$ cat src/rtl/alu_bist.sv
// ALU built-in self-test initiator: 12 directed vectors with per-vector
// compare, then LFSR-driven random vectors compacted into a MISR signature.
module alu_bist #(
  parameter int unsigned N_RANDOM   = 256,
  parameter logic [31:0] LFSR_SEED  = 32'hACE1_2468,
  parameter logic [31:0] GOLDEN_SIG = 32'h0000_0000
) (
  input  logic        clk,
  input  logic        rst,
  input  logic        start,
  input  logic [31:0] ALU_out,
  input  logic [31:0] flags,
  output logic [31:0] val_A,
  output logic [31:0] val_B,
  output logic [2:0]  ALU_op,
  output logic        busy,
  output logic        done,
  output logic        pass,
  output logic [3:0]  fail_count,
  output logic [3:0]  first_fail_idx,
  output logic [31:0] sig
);

  localparam logic [2:0] OP_ADD = 3'b000;
  localparam logic [2:0] OP_SUB = 3'b001;
  localparam logic [2:0] OP_AND = 3'b010;
  localparam logic [2:0] OP_OR  = 3'b011;
  localparam logic [2:0] OP_MUL = 3'b100;
  localparam logic [2:0] OP_DIV = 3'b101;
  localparam logic [2:0] OP_NOT = 3'b110;

  localparam bit          HAS_RND = (N_RANDOM != 0);
  localparam logic [31:0] LAST_R  = 32'(N_RANDOM - 1);

  typedef enum logic [2:0] {
    S_IDLE, S_D_APPLY, S_D_CHECK, S_R_APPLY, S_R_CHECK, S_FINISH
  } state_t;

  typedef struct packed {
    logic [2:0]  op;
    logic [31:0] a;
    logic [31:0] b;
    logic [31:0] res;
    logic [3:0]  nzcv;
  } dvec_t;

  function automatic dvec_t dir_vec(input logic [3:0] i);
    dvec_t v;
    v = '0;
    case (i)
      4'd0:  v = {OP_ADD, 32'h3, 32'h1, 32'h4, 4'b0000};
      4'd1:  v = {OP_ADD, 32'h4000_0000, 32'h4000_0000,
                  32'h8000_0000, 4'b1001};
      4'd2:  v = {OP_SUB, 32'h7, 32'h3, 32'h4, 4'b0000};
      4'd3:  v = {OP_SUB, 32'h7, 32'h7, 32'h0, 4'b0100};
      4'd4:  v = {OP_AND, 32'h55, 32'hAA, 32'h0, 4'b0100};
      4'd5:  v = {OP_OR, 32'h55, 32'hAA, 32'hFF, 4'b0000};
      4'd6:  v = {OP_MUL, 32'h3, 32'h3, 32'h9, 4'b0000};
      4'd7:  v = {OP_MUL, 32'h8000_0000, 32'h8000_0000,
                  32'h0, 4'b0101};
      4'd8:  v = {OP_DIV, 32'h4, 32'h2, 32'h2, 4'b0000};
      4'd9:  v = {OP_DIV, 32'h4, 32'h0, 32'h0, 4'b0110};
      4'd10: v = {OP_NOT, 32'h0, 32'h3, 32'hFFFF_FFFC, 4'b1000};
      4'd11: v = {OP_ADD, 32'hFFFF_FFFF, 32'hFFFF_FFFF,
                  32'hFFFF_FFFE, 4'b1000};
      default: v = '0;
    endcase
    return v;
  endfunction

  state_t      r_state, w_nstate;
  logic [3:0]  r_idx;
  logic [31:0] r_rcnt;
  logic [31:0] r_lfsr, r_misr;
  logic [31:0] r_val_A, r_val_B, r_sig;
  logic [2:0]  r_ALU_op;
  logic        r_busy, r_done, r_pass;
  logic [3:0]  r_fail_count, r_ffi;

  logic [3:0]  w_app_idx;
  dvec_t       w_dv_app, w_dv_cur;
  logic [31:0] w_lfsr_nxt, w_rnd_src, w_misr_nxt;
  logic [2:0]  w_rnd_op;
  logic        w_d_mis, w_d_last, w_r_last;

  assign w_app_idx = (r_state == S_IDLE) ? 4'd0 : r_idx + 4'd1;
  assign w_dv_app  = dir_vec(w_app_idx);
  assign w_dv_cur  = dir_vec(r_idx);
  assign w_d_last  = (r_idx == 4'd11);
  assign w_r_last  = (r_rcnt == LAST_R);

  // Left-shift Galois form of x^32+x^22+x^2+x+1
  assign w_lfsr_nxt = {r_lfsr[30:0], 1'b0}
                    ^ (r_lfsr[31] ? 32'h0040_0007 : 32'h0);
  assign w_rnd_src  = (r_state == S_R_CHECK) ? w_lfsr_nxt : r_lfsr;
  assign w_rnd_op   = (&w_rnd_src[2:0]) ? OP_ADD : w_rnd_src[2:0];

  assign w_d_mis = (ALU_out != w_dv_cur.res)
                || (flags != {w_dv_cur.nzcv, 28'd0});
  assign w_misr_nxt = {r_misr[30:0],
                       r_misr[31] ^ r_misr[21] ^ r_misr[1] ^ r_misr[0]}
                    ^ ALU_out ^ flags;

  always_comb begin
    w_nstate = r_state;
    unique case (r_state)
      S_IDLE:    if (start && !r_done) w_nstate = S_D_APPLY;
      S_D_APPLY: w_nstate = S_D_CHECK;
      S_D_CHECK: begin
        if (!w_d_last)    w_nstate = S_D_APPLY;
        else if (HAS_RND) w_nstate = S_R_APPLY;
        else              w_nstate = S_FINISH;
      end
      S_R_APPLY: w_nstate = S_R_CHECK;
      S_R_CHECK: w_nstate = w_r_last ? S_FINISH : S_R_APPLY;
      S_FINISH:  w_nstate = S_IDLE;
      default:   w_nstate = S_IDLE;
    endcase
  end

  always_ff @(posedge clk) begin
    if (rst) r_state <= S_IDLE;
    else     r_state <= w_nstate;
  end

  always_ff @(posedge clk) begin
    if (rst) begin
      r_idx        <= 4'd0;
      r_rcnt       <= 32'd0;
      r_lfsr       <= LFSR_SEED;
      r_misr       <= 32'd0;
      r_val_A      <= 32'd0;
      r_val_B      <= 32'd0;
      r_ALU_op     <= 3'd0;
      r_busy       <= 1'b0;
      r_done       <= 1'b0;
      r_pass       <= 1'b0;
      r_fail_count <= 4'd0;
      r_ffi        <= 4'hF;
      r_sig        <= 32'd0;
    end else begin
      r_done <= 1'b0;
      if (w_nstate == S_D_APPLY) begin
        r_idx    <= w_app_idx;
        r_val_A  <= w_dv_app.a;
        r_val_B  <= w_dv_app.b;
        r_ALU_op <= w_dv_app.op;
      end
      if (w_nstate == S_R_APPLY) begin
        r_val_A  <= w_rnd_src;
        r_val_B  <= {w_rnd_src[15:0], w_rnd_src[31:16]};
        r_ALU_op <= w_rnd_op;
      end
      case (r_state)
        S_IDLE: if (w_nstate == S_D_APPLY) begin
          r_busy       <= 1'b1;
          r_pass       <= 1'b0;
          r_sig        <= 32'd0;
          r_fail_count <= 4'd0;
          r_ffi        <= 4'hF;
          r_lfsr       <= LFSR_SEED;
          r_misr       <= 32'd0;
          r_rcnt       <= 32'd0;
        end
        S_D_CHECK: if (w_d_mis) begin
          if (r_fail_count != 4'hF) r_fail_count <= r_fail_count + 4'd1;
          if (r_ffi == 4'hF)        r_ffi        <= r_idx;
        end
        S_R_CHECK: begin
          r_misr <= w_misr_nxt;
          r_lfsr <= w_lfsr_nxt;
          r_rcnt <= r_rcnt + 32'd1;
        end
        S_FINISH: begin
          r_sig  <= r_misr;
          r_pass <= (r_fail_count == 4'd0)
                 && (!HAS_RND || (r_misr == GOLDEN_SIG));
          r_done <= 1'b1;
          r_busy <= 1'b0;
        end
        default: ;
      endcase
    end
  end

  assign val_A          = r_val_A;
  assign val_B          = r_val_B;
  assign ALU_op         = r_ALU_op;
  assign busy           = r_busy;
  assign done           = r_done;
  assign pass           = r_pass;
  assign fail_count     = r_fail_count;
  assign first_fail_idx = r_ffi;
  assign sig            = r_sig;

endmodule
$ cat config.mk
export PLATFORM = asap7
export DESIGN_NAME = alu_bist
export DESIGN_NICKNAME = d
export VERILOG_FILES = /design/src/rtl/alu_bist.sv
export SDC_FILE = /design/constraint.sdc
export NUM_CORES = 1
export LEC_CHECK = 0
export BUFFER_PORTS_ARGS = -buffer_cell BUFx4_ASAP7_75t_R
export CORE_ASPECT_RATIO = 0.75
export CORE_UTILIZATION = 63
export CORNER = BC
export DETAILED_ROUTE_END_ITERATION = 12
export PLACE_DENSITY = 0.95
export REMOVE_ABC_BUFFERS = 1
export SYNTH_ARGS = -nofsm -noshare
export SYNTH_HDL_FRONTEND = slang
export SYNTH_SLANG_ARGS = --single-unit
$ cat constraint.sdc
# times in ps, capacitances in fF
create_clock -name clk -period 470 [get_ports clk]
set_input_delay 70.5 -clock clk [delete_from_list [all_inputs] [get_ports clk]]
set_output_delay 70.5 -clock clk [all_outputs]
set_load 2 [all_outputs]
Word level (Yosys, flattened, before mapping)
Memories as Yosys holds them, arrays and structs flattened. A register that Yosys moved wholly into a read port is not among the register bits.
Index checks and enable logic that the tools add are counted.

storage, ports and cells
  output and inout port bits = 110
  memories kept = 2
  memory bits (read-only) = 3296
  flip-flop bits (word level) = 213
  logic and storage cells = 93
  bits of input ports = 67

operators by class
  bitwise gates (word level) = 6
  multiplexer cells = 35
  $add $sub $neg = 3
  equality and inequality tests = 17
  reduce and logical (&&, ||, !) cells = 16

memories
  memory            depth  bits a word  rd ports  clocked after memory_dff  write ports  RTL line  text
  (name not given)  16     103          1         1                         0            50        case (i)
  (name not given)  16     103          1         0                         0            50

operators with widths
  kind                     number
  $pmux W32 S2             4
  $mux W32                 7
  $ne A32 B32 Y1           2
  $xor A32 B32 Y32         2
  $mux W4                  9
  $add A32 B1 Y32 const B  1
  $eq A32 B8 Y1 const B    1
  $logic_not A32 Y1        1
  $xor A32 B23 Y32         1
  $mux W23                 1
  $pmux W4 S2              2
  $mux W3                  5
  $pmux W3 S5              1
  $eq A3 B2 Y1 const B     3
  $add A4 B1 Y4 const B    2
  $eq A4 B4 Y1 const B     2
  $reduce_and A4 Y1        2
  $reduce_bool A2 Y1       4
  $eq A3 B1 Y1 const B     2
  $eq A3 B3 Y1 const B     2
  $ne A2 B2 Y1 const B     3
  $logic_not A4 Y1         1
  $ne A4 B4 Y1 const B     1
  $pmux W1 S2              2
  10 further kinds         16

Depth between registers and ports, before layout
Gate-level depths: netlist of run 1.

  word-level depth = 7
  gate-level depth with buffers = 11
  mapped depth without buffers = 9

Worst setup path after synthesis of run 1
OpenSTA, ideal clock, no wires.

  path type = in2reg
  from = in start
  to = reg r_rcnt[27]
  data required time = 455.1 ps
  setup slack = 194.2 ps
  library setup time = 14.9 ps
  stages = 8
  path buffers = 1
  data arrival time = 260.9 ps
  cell sequence = NAND2x1 AO211x2 OR5x1 BUFx3 OR3x1 OR5x1 XOR2x2 AND2x4

on the way
  cells in the longest elaborated chain, start to end = 6

ends and longest elaborated chain
  what                                RTL line  text
  start: declaration                  10        input logic start,
  $logic_and A1 B1 Y1                 107       S_IDLE: if (start && !r_done) w_nstate = S_D_APPLY;
  $mux W3                             107
  $pmux W3 S5                         106       unique case (r_state)
  $eq A3 B1 Y1                        155       S_IDLE: if (w_nstate == S_D_APPLY) begin
  $ne A2 B1 Y1 (no source line)       -
  $reduce_and A2 Y1 (no source line)  -
  end signal: assignment              172       r_rcnt <= r_rcnt + 32'd1;
  end: declaration                    73        logic [31:0] r_rcnt;

No other way between the ends.
A chain may end at the register's enable or synchronous reset.

Final worst setup path of run 1
  from = reg r_idx[2]
  to = reg r_val_A[1] (netlist: val_A[1])

on the way
  cells in the longest elaborated chain, start to end = 5
  elaborated cells between the ends (all ways) = 11
  classes of those cells = add/sub: 1; eq/ne: 3; mux: 5; reduce/logical: 1; memory: 1

ends and longest elaborated chain
  what                                             RTL line  text
  start: declaration                               72        logic [3:0] r_idx;
  start signal: assignment                         144       r_idx <= w_app_idx;
  $add A4 B1 Y4 or $eq A4 B4 Y1 (tied branches)    86, 89
  $mux W4 or $mux W2 (tied branches)               86, 110
  $mem_v2 Z16 W103 or $pmux W3 S5 (tied branches)  -
  $mux W32 (tied with other cells)                 143       if (w_nstate == S_D_APPLY) begin
  $mux W32 or $reduce_bool A2 Y1 (tied branches)   -
  end signal: assignment                           145       r_val_A <= w_dv_app.a;
  end signal: assignment                           150       r_val_A <= w_rnd_src;
  end: declaration                                 75        logic [31:0] r_val_A, r_val_B, r_sig;

Several ways; a longest one is shown, not always the timed one. The select of a mux whose other input is x is not followed.

==> results of run 1 <==
## per-stage QoR
step	TNS, ps	setup WS, ps	total power [mW]
after detailed placement	0	89.5	1.07
final	0	85.1	1.56
after global placement	0	96.5	1.07
after floorplan	-403	-12.6	0.966
after global routing	0	74.3	1.59
after CTS	0	104	1.55
## registers in the layout, summed over array words and instances (netlist names)
register / count
r_state: 3
r_misr: 32
done: 1
val_A: 32
first_fail_idx: 4
ALU_op: 3
busy: 1
r_lfsr: 32
r_rcnt: 32
sig: 32
val_B: 15
fail_count: 4
r_idx: 4
w_dv_cur: 10
pass: 1
## layer usage
layer	up-vias	global-route usage	part of all wire
M7	-	0	0
M2	6092	0.310	0.37
M4	157	0.0277	0.14
M5	0	0.0312	0.046
M6	0	0	0
M1	4302	-	-
M3	940	0.228	0.45
## worst reg2reg max path, stage by stage, from the launching register on
cell      delay (ps)
DFFHQNx1          67
INVx1             49
OR5x1             44
AOI21x1           13
AOI21x1           43
OAI21x1           63
OA211x2           78
AOI221x1          13
## synthesized netlist by cell type, types with 18 or more instances
cell        n  area [sq um]
AND2x2     73          6.39
AND3x1     63          5.51
AND4x1     20          2.04
AO21x1     56          4.90
AOI211x1   24          4.20
AOI21x1    25          2.92
AOI221x1   21          4.29
BUFx2      79          5.76
DFFHQNx1  206          60.1
INVx1     112          4.90
NAND2x1    27          2.36
NOR2x1     29          2.54
OA211x2    35          4.08
OA21x2     27          2.76
OAI22x1    76          11.1
OR2x2      30          2.62
OR3x1      33          2.89
OR4x1      29          2.96
OR5x1      18          2.10
XNOR2x2    81          13.0
## layout make-up
type,instances,area [sq um]
Sequential cell,206,60.1
Fill cell,1066,68.0
Inverter,116,5.16
Clock inverter,1,0.0729
Timing Repair Buffer,189,19.1
Clock buffer,36,5.25
Multi-Input combinational cell,742,87.3
Tap cell,100,2.92
## final timing paths
path,from,to,cells past startpoint
max,r_idx[2]$_SDFFE_PP0P_,val_A[1]$_SDFFE_PP0P_,7
min reg2reg,sig[18]$_SDFFE_PP0P_,sig[18]$_SDFFE_PP0P_,1
min,rst,val_B[14]$_SDFFE_PP0P_,2
max reg2reg,r_idx[2]$_SDFFE_PP0P_,val_A[1]$_SDFFE_PP0P_,7
## logic make-up after synthesis
group | Yosys count | synth area share
AND/OR/NAND/NOR | 350 | 0.208
flip-flops | 206 | 0.375
XOR/XNOR | 97 | 0.0972
AO/OA/AOI/OAI | 295 | 0.240
buffers and inverters | 209 | 0.0792
## power groups by stage
stage | combinational (mW) | clock, mW | sequential [mW]
floorplan | 0.224 | 0 | 0.741
global placement | 0.321 | 0 | 0.744
detailed placement | 0.325 | 0 | 0.744
CTS | 0.326 | 0.505 | 0.724
global route | 0.338 | 0.527 | 0.724
finish | 0.327 | 0.507 | 0.723
==> results.toml, run 1 <==
[outcome]
status = "finished, final reports clean"

[cts]
clk_path_buf_depth = 3
path_clk_slew_ps = 13
numCtsBuffers = 23
postCtsSetupBuffers = 0
clk_latency_ps = 70
cts_root_buf = "BUFx4"
ctsHoldBuffers = 0
h-tree-depth = 1
cts_tree = "built"
ctsResizeCount = 0
clkSinkCount = 206

[sta]
hold_ws_ps = 28.1
skew_ps = 4.68
fin_crit_ps = 385
clock.fmax_ghz = 2.60
worst_pin_slew_ps = 172
post-route-period-util = 0.819
setup_viol = 0
rsz0062_at_grt = "no"
max_slew_margin = 0.462
slew_viol_final = 0
finalHoldViolCount = 0

[cells_and_area]
layoutNonFillerInstCount = 1390
final_cell_mix = "206 x DFFHQNx1, 179 x BUFx4, 112 x INVx1"
final_common_cell = "DFFHQNx1"
final_cell_area_sq_um = 180
final_util = 0.726
diodes = 0
area_delta_synth_final_pct = 12.4
nets = 1345
drive_gt1_frac = 0.392

[drt]
drc_errors = 0
vias = 11500
wl_m4_um = 459
post_drt_wl_per_cell_um = 2.40
drtAntennaViolNets = 0
drt_pass1_iterations = 4
vias_per_cell = 8.27
drt-initial-drc-count = 324
totalWireLength_um = 3330
wl_m3_um = 1490
wirelength_m2_um = 1230

[place]
dpl_cell_area_sq_um = 175
dpl.hpwl_um = 2450
dp_cells = 1353
numPortBuffers = 176
place_congestion = 0.593

[critical_path]
cp-end-kind = "register"
setup.worst_path.start_class = "register"
path_max_fanout = 31
worst-path-buf-inv = 1
rrSetupSlack_ps = 85
path_class = "reg -> reg"
critPathMaxStageDelay_ps = 67
worst_path_dominant_cell_family = "compound AO/OA/AOI/OAI gates"
critPathSlowestCell = "DFFHQNx1"
cp.arrival_ps = 439
crit_chain = "INVx1 > OR5x1 > AOI21x1 > AOI21x1 > OAI21x1 > OA211x2 > AOI221x1"
crit_path_frequent_cell = "AOI21x1"
critPathRequiredTime_ps = 524

[flow_run]
max-cap-violations = 0

[global_route]
grt_pass1_wl_um = 5210
grt_pass1_vias = 10300
track_usage = 0.122
gr-total-overflow = 0
grt_max_degree = 55

[worst_hold_path]
hp-class = "in -> reg"

[pwr]
power_frac_comb = 0.210
p_sw_frac = 0.269
p_int_mw = 1.14
power_switching_uw = 419
p_leak_nw = 116
power.share.sequential = 0.465
power_frac_clock = 0.326
p_per_area_nw_per_um2 = 8660
max-vdd-ir-drop_mv = 2.79

[floorplan]
fp.dieW_um = 20.4
dieArea_sq_um = 322
core_area_sq_um = 248
pin_count = 177
die-height_um = 15.8
rows = 50
start_util = 0.646

[synth]
yosys_warnings = 1
synth-async-reset-ratio = 0
postSynthCellCount = 1157
seq_area_frac_synth = 0.375
ys_ff_latch = 206
synth_cell_types = 40
avgSynthCellArea_sq_um = 0.138
syn_area_sq_um = 160
yosys_most_used_dff = "DFFHQNx1"
Note: power is estimated with default switching activity, not from simulation.
==> run 2, diff against run 1 <==
- CORE_UTILIZATION: 63 -> 53
- PLACE_DENSITY: 0.95 -> 0.88
- clock period: 470 -> 325 ps (I/O delays scaled with it)
==> run 2 against run 1 <==
Worst hold slack worse by 22 ps. Cell count is 2.2% higher. Total power is 50% higher. First-iteration DRC count is 13% lower. Clock power is 61% higher. Sequential power is 44% higher. Cell area is 1.5% higher. Utilization is 11 points lower. Critical path type unchanged. Critical endpoint unchanged.
==> results.toml, run 2 (synthesis gave the netlist of run 1 again) <==
[worst_hold_path]
hp-class = "in -> reg"
worstHoldStart = "rst"

[drt]
drtAntennaViolNets = 0
wl_m3_um = 1500
wirelength_m2_um = 1280
totalWireLength_um = 3440
vias = 11500
drt-initial-drc-count = 281
wl_m4_um = 481
vias_per_cell = 8.12
drt_pass1_iterations = 4
post_drt_wl_per_cell_um = 2.42
drc_errors = 0

[critical_path]
path_max_fanout = 31
rrSetupSlack_ps = 5
cp.arrival_ps = 376
cp-startpoint = "r_state[2]$_SDFF_PP0_"
setup.worst_path.start_class = "register"
path_class = "reg -> reg"
r2r_end = "val_A[1]$_SDFFE_PP0P_"
critPathRequiredTime_ps = 381
crit_chain = "BUFx3 > NAND2x1 > NOR2x1 > NOR2x1 > OAI21x1 > BUFx3 > OA211x2 > AOI221x1"
critPathMaxStageDelay_ps = 55
r2r_start = "r_state[2]$_SDFF_PP0_"
r2r_cells = 8
endpoint = "val_A[1]$_SDFFE_PP0P_"
critPathSlowestCell = "DFFHQNx1"
cp-end-kind = "register"

[cts]
numCtsBuffers = 24
clk_path_buf_depth = 3
clk_latency_ps = 74
ctsHoldBuffers = 0
cts_root_buf = "BUFx4"
postCtsSetupBuffers = 0
path_clk_slew_ps = 12
clkSinkCount = 206
h-tree-depth = 1
cts_tree = "built"

[floorplan]
core_area_sq_um = 298
start_util = 0.538
die-height_um = 17.0
pin_count = 177
dieArea_sq_um = 376
rows = 55
fp.dieW_um = 22.1

[sta]
fin_crit_ps = 320
skew_ps = 7.39
post-route-period-util = 0.984
clock.fmax_ghz = 3.13
finalHoldViolCount = 0
setup_viol = 0
rsz0062_at_grt = "no"
max_slew_margin = 0.398
worst_slack_ps = 5.09
slew_viol_final = 0
finalSetupTns_ps = 0
worst_pin_slew_ps = 193
hold_ws_ps = 5.87

[cells_and_area]
seq_area_sq_um = 60.1
nets = 1359
layoutNonFillerInstCount = 1420
final_cell_mix = "205 x DFFHQNx1, 179 x BUFx4, 112 x INVx1"
drive_gt1_frac = 0.403
nFillCells = 1412
area_delta_synth_final_pct = 14.1
diodes = 0
final_common_cell = "DFFHQNx1"
multi_input_area_sq_um = 87.4

[outcome]
status = "finished, final reports clean"

[place]
place_congestion = 0.607
numPortBuffers = 176
place_ws_ps = 18.9
dp_cells = 1376
dpl.hpwl_um = 2550

[pwr]
max-vdd-ir-drop_mv = 3.78
p_leak_nw = 119
p_total_mw = 2.34
p_per_area_nw_per_um2 = 12800

[global_route]
gr-total-overflow = 0
grt_max_degree = 62
grt_pass1_vias = 10400
grt_pass1_wl_um = 5330
track_usage = 0.108

[flow_run]
max-cap-violations = 0
## run 2: cell types whose count changed in the layout (fill, tap and decap cells not counted), moves of 2 or more
cell	change
BUFx3	+8
BUFx6f	+5
BUFx4f	+2
BUFx8	+2
## run 2: metal layers
metal / GRT usage / share of wire / up-vias
M1: - / - / 4336
M2: 0.274 / 0.37 / 6116
M3: 0.194 / 0.44 / 895
M4: 0.0300 / 0.14 / 175
M5: 0.0327 / 0.051 / 2
M6: 0 / 0.00087 / 0
M7: 0 / 0 / -
## run 2: worst max-delay path, delay by kind of cell, from the launching register on
kind | cells | cell delay [ps]
buf+inv | 2 | 52
simple gates | 3 | 105
compound gates | 3 | 74
flops | 1 | 54
## run 2: worst min path at each step
stage	to	slack (ps)	depth (start not counted)
floorplan	sig[0]$_SDFFE_PP0P_	35	1
global placement	sig[23]$_SDFFE_PP0P_	35	1
detailed placement	sig[23]$_SDFFE_PP0P_	35	1
CTS	r_rcnt[1]$_SDFFE_PP0P_	3	2
global route	r_rcnt[1]$_SDFFE_PP0P_	2	2
finish	r_rcnt[1]$_SDFFE_PP0P_	6	2
## run 2: metrics by stage
stage	utilization	instance area, sq um
floorplan	-	153
global route	0.614	183
finish	0.614	183
CTS	0.614	183
detailed placement	0.593	176
global placement	0.593	176
## run 2: cell type report
cell class / instances / area share
Tap cell: 110 / 0.0176
Sequential cell: 206 / 0.329
Multi-Input combinational cell: 742 / 0.478
Inverter: 116 / 0.0283
Clock inverter: 2 / 0.000798
Clock buffer: 42 / 0.0336
Timing Repair Buffer: 202 / 0.112
## run 2: timing repair
| action | in CTS | in global routing |
|---|---|---|
| gates resized for setup | 0 | 1 |
| hold endpoints to repair | 0 | 0 |
| setup endpoints to repair | 0 | 17 |
## run 2: power breakdown
part           leakage [nW]  switching, mW  internal [mW]
Combinational          80.2          0.246          0.241
Clock                  5.23          0.346          0.467
Sequential             33.1         0.0286           1.01
Total                   119          0.621           1.72
==> run 3, diff against run 2 <==
- clock period: 325 -> 290 ps (I/O delays scaled with it)
==> run 3 against run 2 <==
Critical path depth unchanged. Critical endpoint is now val_B[30]$_SDFFE_PP0P_. Combinational power up 13%. Clock power up 4.7%. First-iteration DRC count up 34%. Largest power group unchanged. Highest routed layer is now M5. Sequential share of layout area about the same. Maximum frequency up 12%. Die area unchanged. Worst setup slack better by 0.54 ps. Global-route usage about the same. Utilization about the same.
==> results.toml, run 3 (synthesis gave the netlist of run 1 again) <==
[cts]
clkSinkCount = 206
h-tree-depth = 1
numCtsBuffers = 23
clk_latency_ps = 72
cts_tree = "built"
path_clk_slew_ps = 12
cts_root_buf = "BUFx4"
clk_path_buf_depth = 3

[critical_path]
setup.worst_path.start_class = "register"
cp.arrival_ps = 341
critPathSlowestCell = "DFFHQNx1"
path_max_fanout = 31
path_class = "reg -> reg"
critPathRequiredTime_ps = 346
critPathMaxStageDelay_ps = 61
crit_chain = "INVx2 > AND2x4 > OR2x2 > NOR2x1 > OAI21x1 > BUFx3 > OA211x2 > AOI221x1"
cp-end-kind = "register"

[place]
dp_cells = 1383
dpl.hpwl_um = 2550
place_congestion = 0.613
dpl_cell_area_sq_um = 177
numPortBuffers = 176
place_ws_ps = 4.92

[drt]
vias_per_cell = 8.05
post_drt_wl_per_cell_um = 2.40
drt_pass1_iterations = 4
vias = 11400
totalWireLength_um = 3410
drc_errors = 0
drtAntennaViolNets = 0
drt-initial-drc-count = 376

[floorplan]
die-height_um = 17.0
dieArea_sq_um = 376
pin_count = 177
fp.dieW_um = 22.1
rows = 55
start_util = 0.538
core_area_sq_um = 298

[pwr]
max-vdd-ir-drop_mv = 4.50
p_per_area_nw_per_um2 = 14000
p_leak_nw = 119
p_total_mw = 2.57

[global_route]
grt_pass1_vias = 10400
gr-total-overflow = 0
track_usage = 0.108
grt_max_degree = 38
grt_pass1_wl_um = 5330

[sta]
setup_viol = 0
hold_ws_ps = 6.88
finalHoldViolCount = 0
fin_crit_ps = 284
rsz0062_at_grt = "no"
clock.fmax_ghz = 3.52
skew_ps = 6.05
worst_slack_ps = 5.63
slew_viol_final = 0
finalSetupTns_ps = 0
worst_pin_slew_ps = 143
post-route-period-util = 0.981
max_slew_margin = 0.553

[worst_hold_path]
hp-class = "in -> reg"

[cells_and_area]
layoutNonFillerInstCount = 1421
nets = 1367
drive_gt1_frac = 0.404
final_common_cell = "DFFHQNx1"
area_delta_synth_final_pct = 14.2
final_cell_area_sq_um = 183
final_cell_mix = "205 x DFFHQNx1, 179 x BUFx4, 112 x INVx1"
final_util = 0.614
diodes = 0
nFillCells = 1402

[flow_run]
max-cap-violations = 0

[outcome]
status = "finished, final reports clean"
==> run 3: cell count changes in the layout (fill, tap and decap cells not counted) <==
cell    before  now
BUFx6f       5    4
OR2x6        0    1
OR2x2       30   29
BUFx3       21   30
BUFx8       22   20
BUFx2       10    7
INVx3        4    3
BUFx4f       5    3
BUFx12       1    2
==> run 3: per-layer routing <==
layer / part of all wire / wire length (um) / vias up / GRT usage
M2: 0.38 / 1280 / 6094 / 0.269
M4: 0.13 / 449 / 153 / 0.0289
M3: 0.45 / 1520 / 848 / 0.200
M5: 0.046 / 158 / 0 / 0.0296
M6: 0 / 0 / 0 / 0
M1: - / - / 4346 / -
M7: 0 / 0 / - / 0
==> run 3: critical path: cells and delay by family, from the launching register on <==
family                 cells  cell delay, ps
buffers and inverters      2              52
DFF                        1              61
AOI/OAI and AO/OA          3              69
and+or+nand+nor            3              74
==> run 3: cell type report <==
type / count / area (sq um) / share of cell area
Timing Repair Buffer: 211 / 21.2 / 0.116
Clock inverter: 1 / 0.0729 / 0.000399
Inverter: 116 / 5.16 / 0.0282
Multi-Input combinational cell: 742 / 87.5 / 0.479
Tap cell: 110 / 3.21 / 0.0176
Clock buffer: 35 / 5.50 / 0.0301
Sequential cell: 206 / 60.1 / 0.329
==> run 3: worst paths after layout <==
check	cells past startpoint	slack, ps	endpoint	startpoint
worst max-delay path	8	6	val_B[30]$_SDFFE_PP0P_	r_state[2]$_SDFF_PP0_
worst max register to register	8	6	val_B[30]$_SDFFE_PP0P_	r_state[2]$_SDFF_PP0_
worst min-delay path	3	7	r_misr[0]$_SDFFE_PP0P_	rst
worst min register to register	1	36	sig[15]$_SDFFE_PP0P_	sig[15]$_SDFFE_PP0P_
==> run 3: where the power goes <==
| part | total [mW] | switching [mW] | internal, mW |
|---|---|---|---|
| sequential | 1.17 | 0.0308 | 1.14 |
| clock | 0.852 | 0.371 | 0.480 |
| combinational | 0.548 | 0.277 | 0.270 |
==> run 3: repair_timing <==
item / CTS / global route
setup endpoints to repair: 6 / 26
hold buffers: 1 / 0
cloned: 0 / 0
pin swaps: 0 / 1
setup buffers: 0 / 1
resized for setup: 1 / 2
endpoints found under the hold margin: 2 / 0
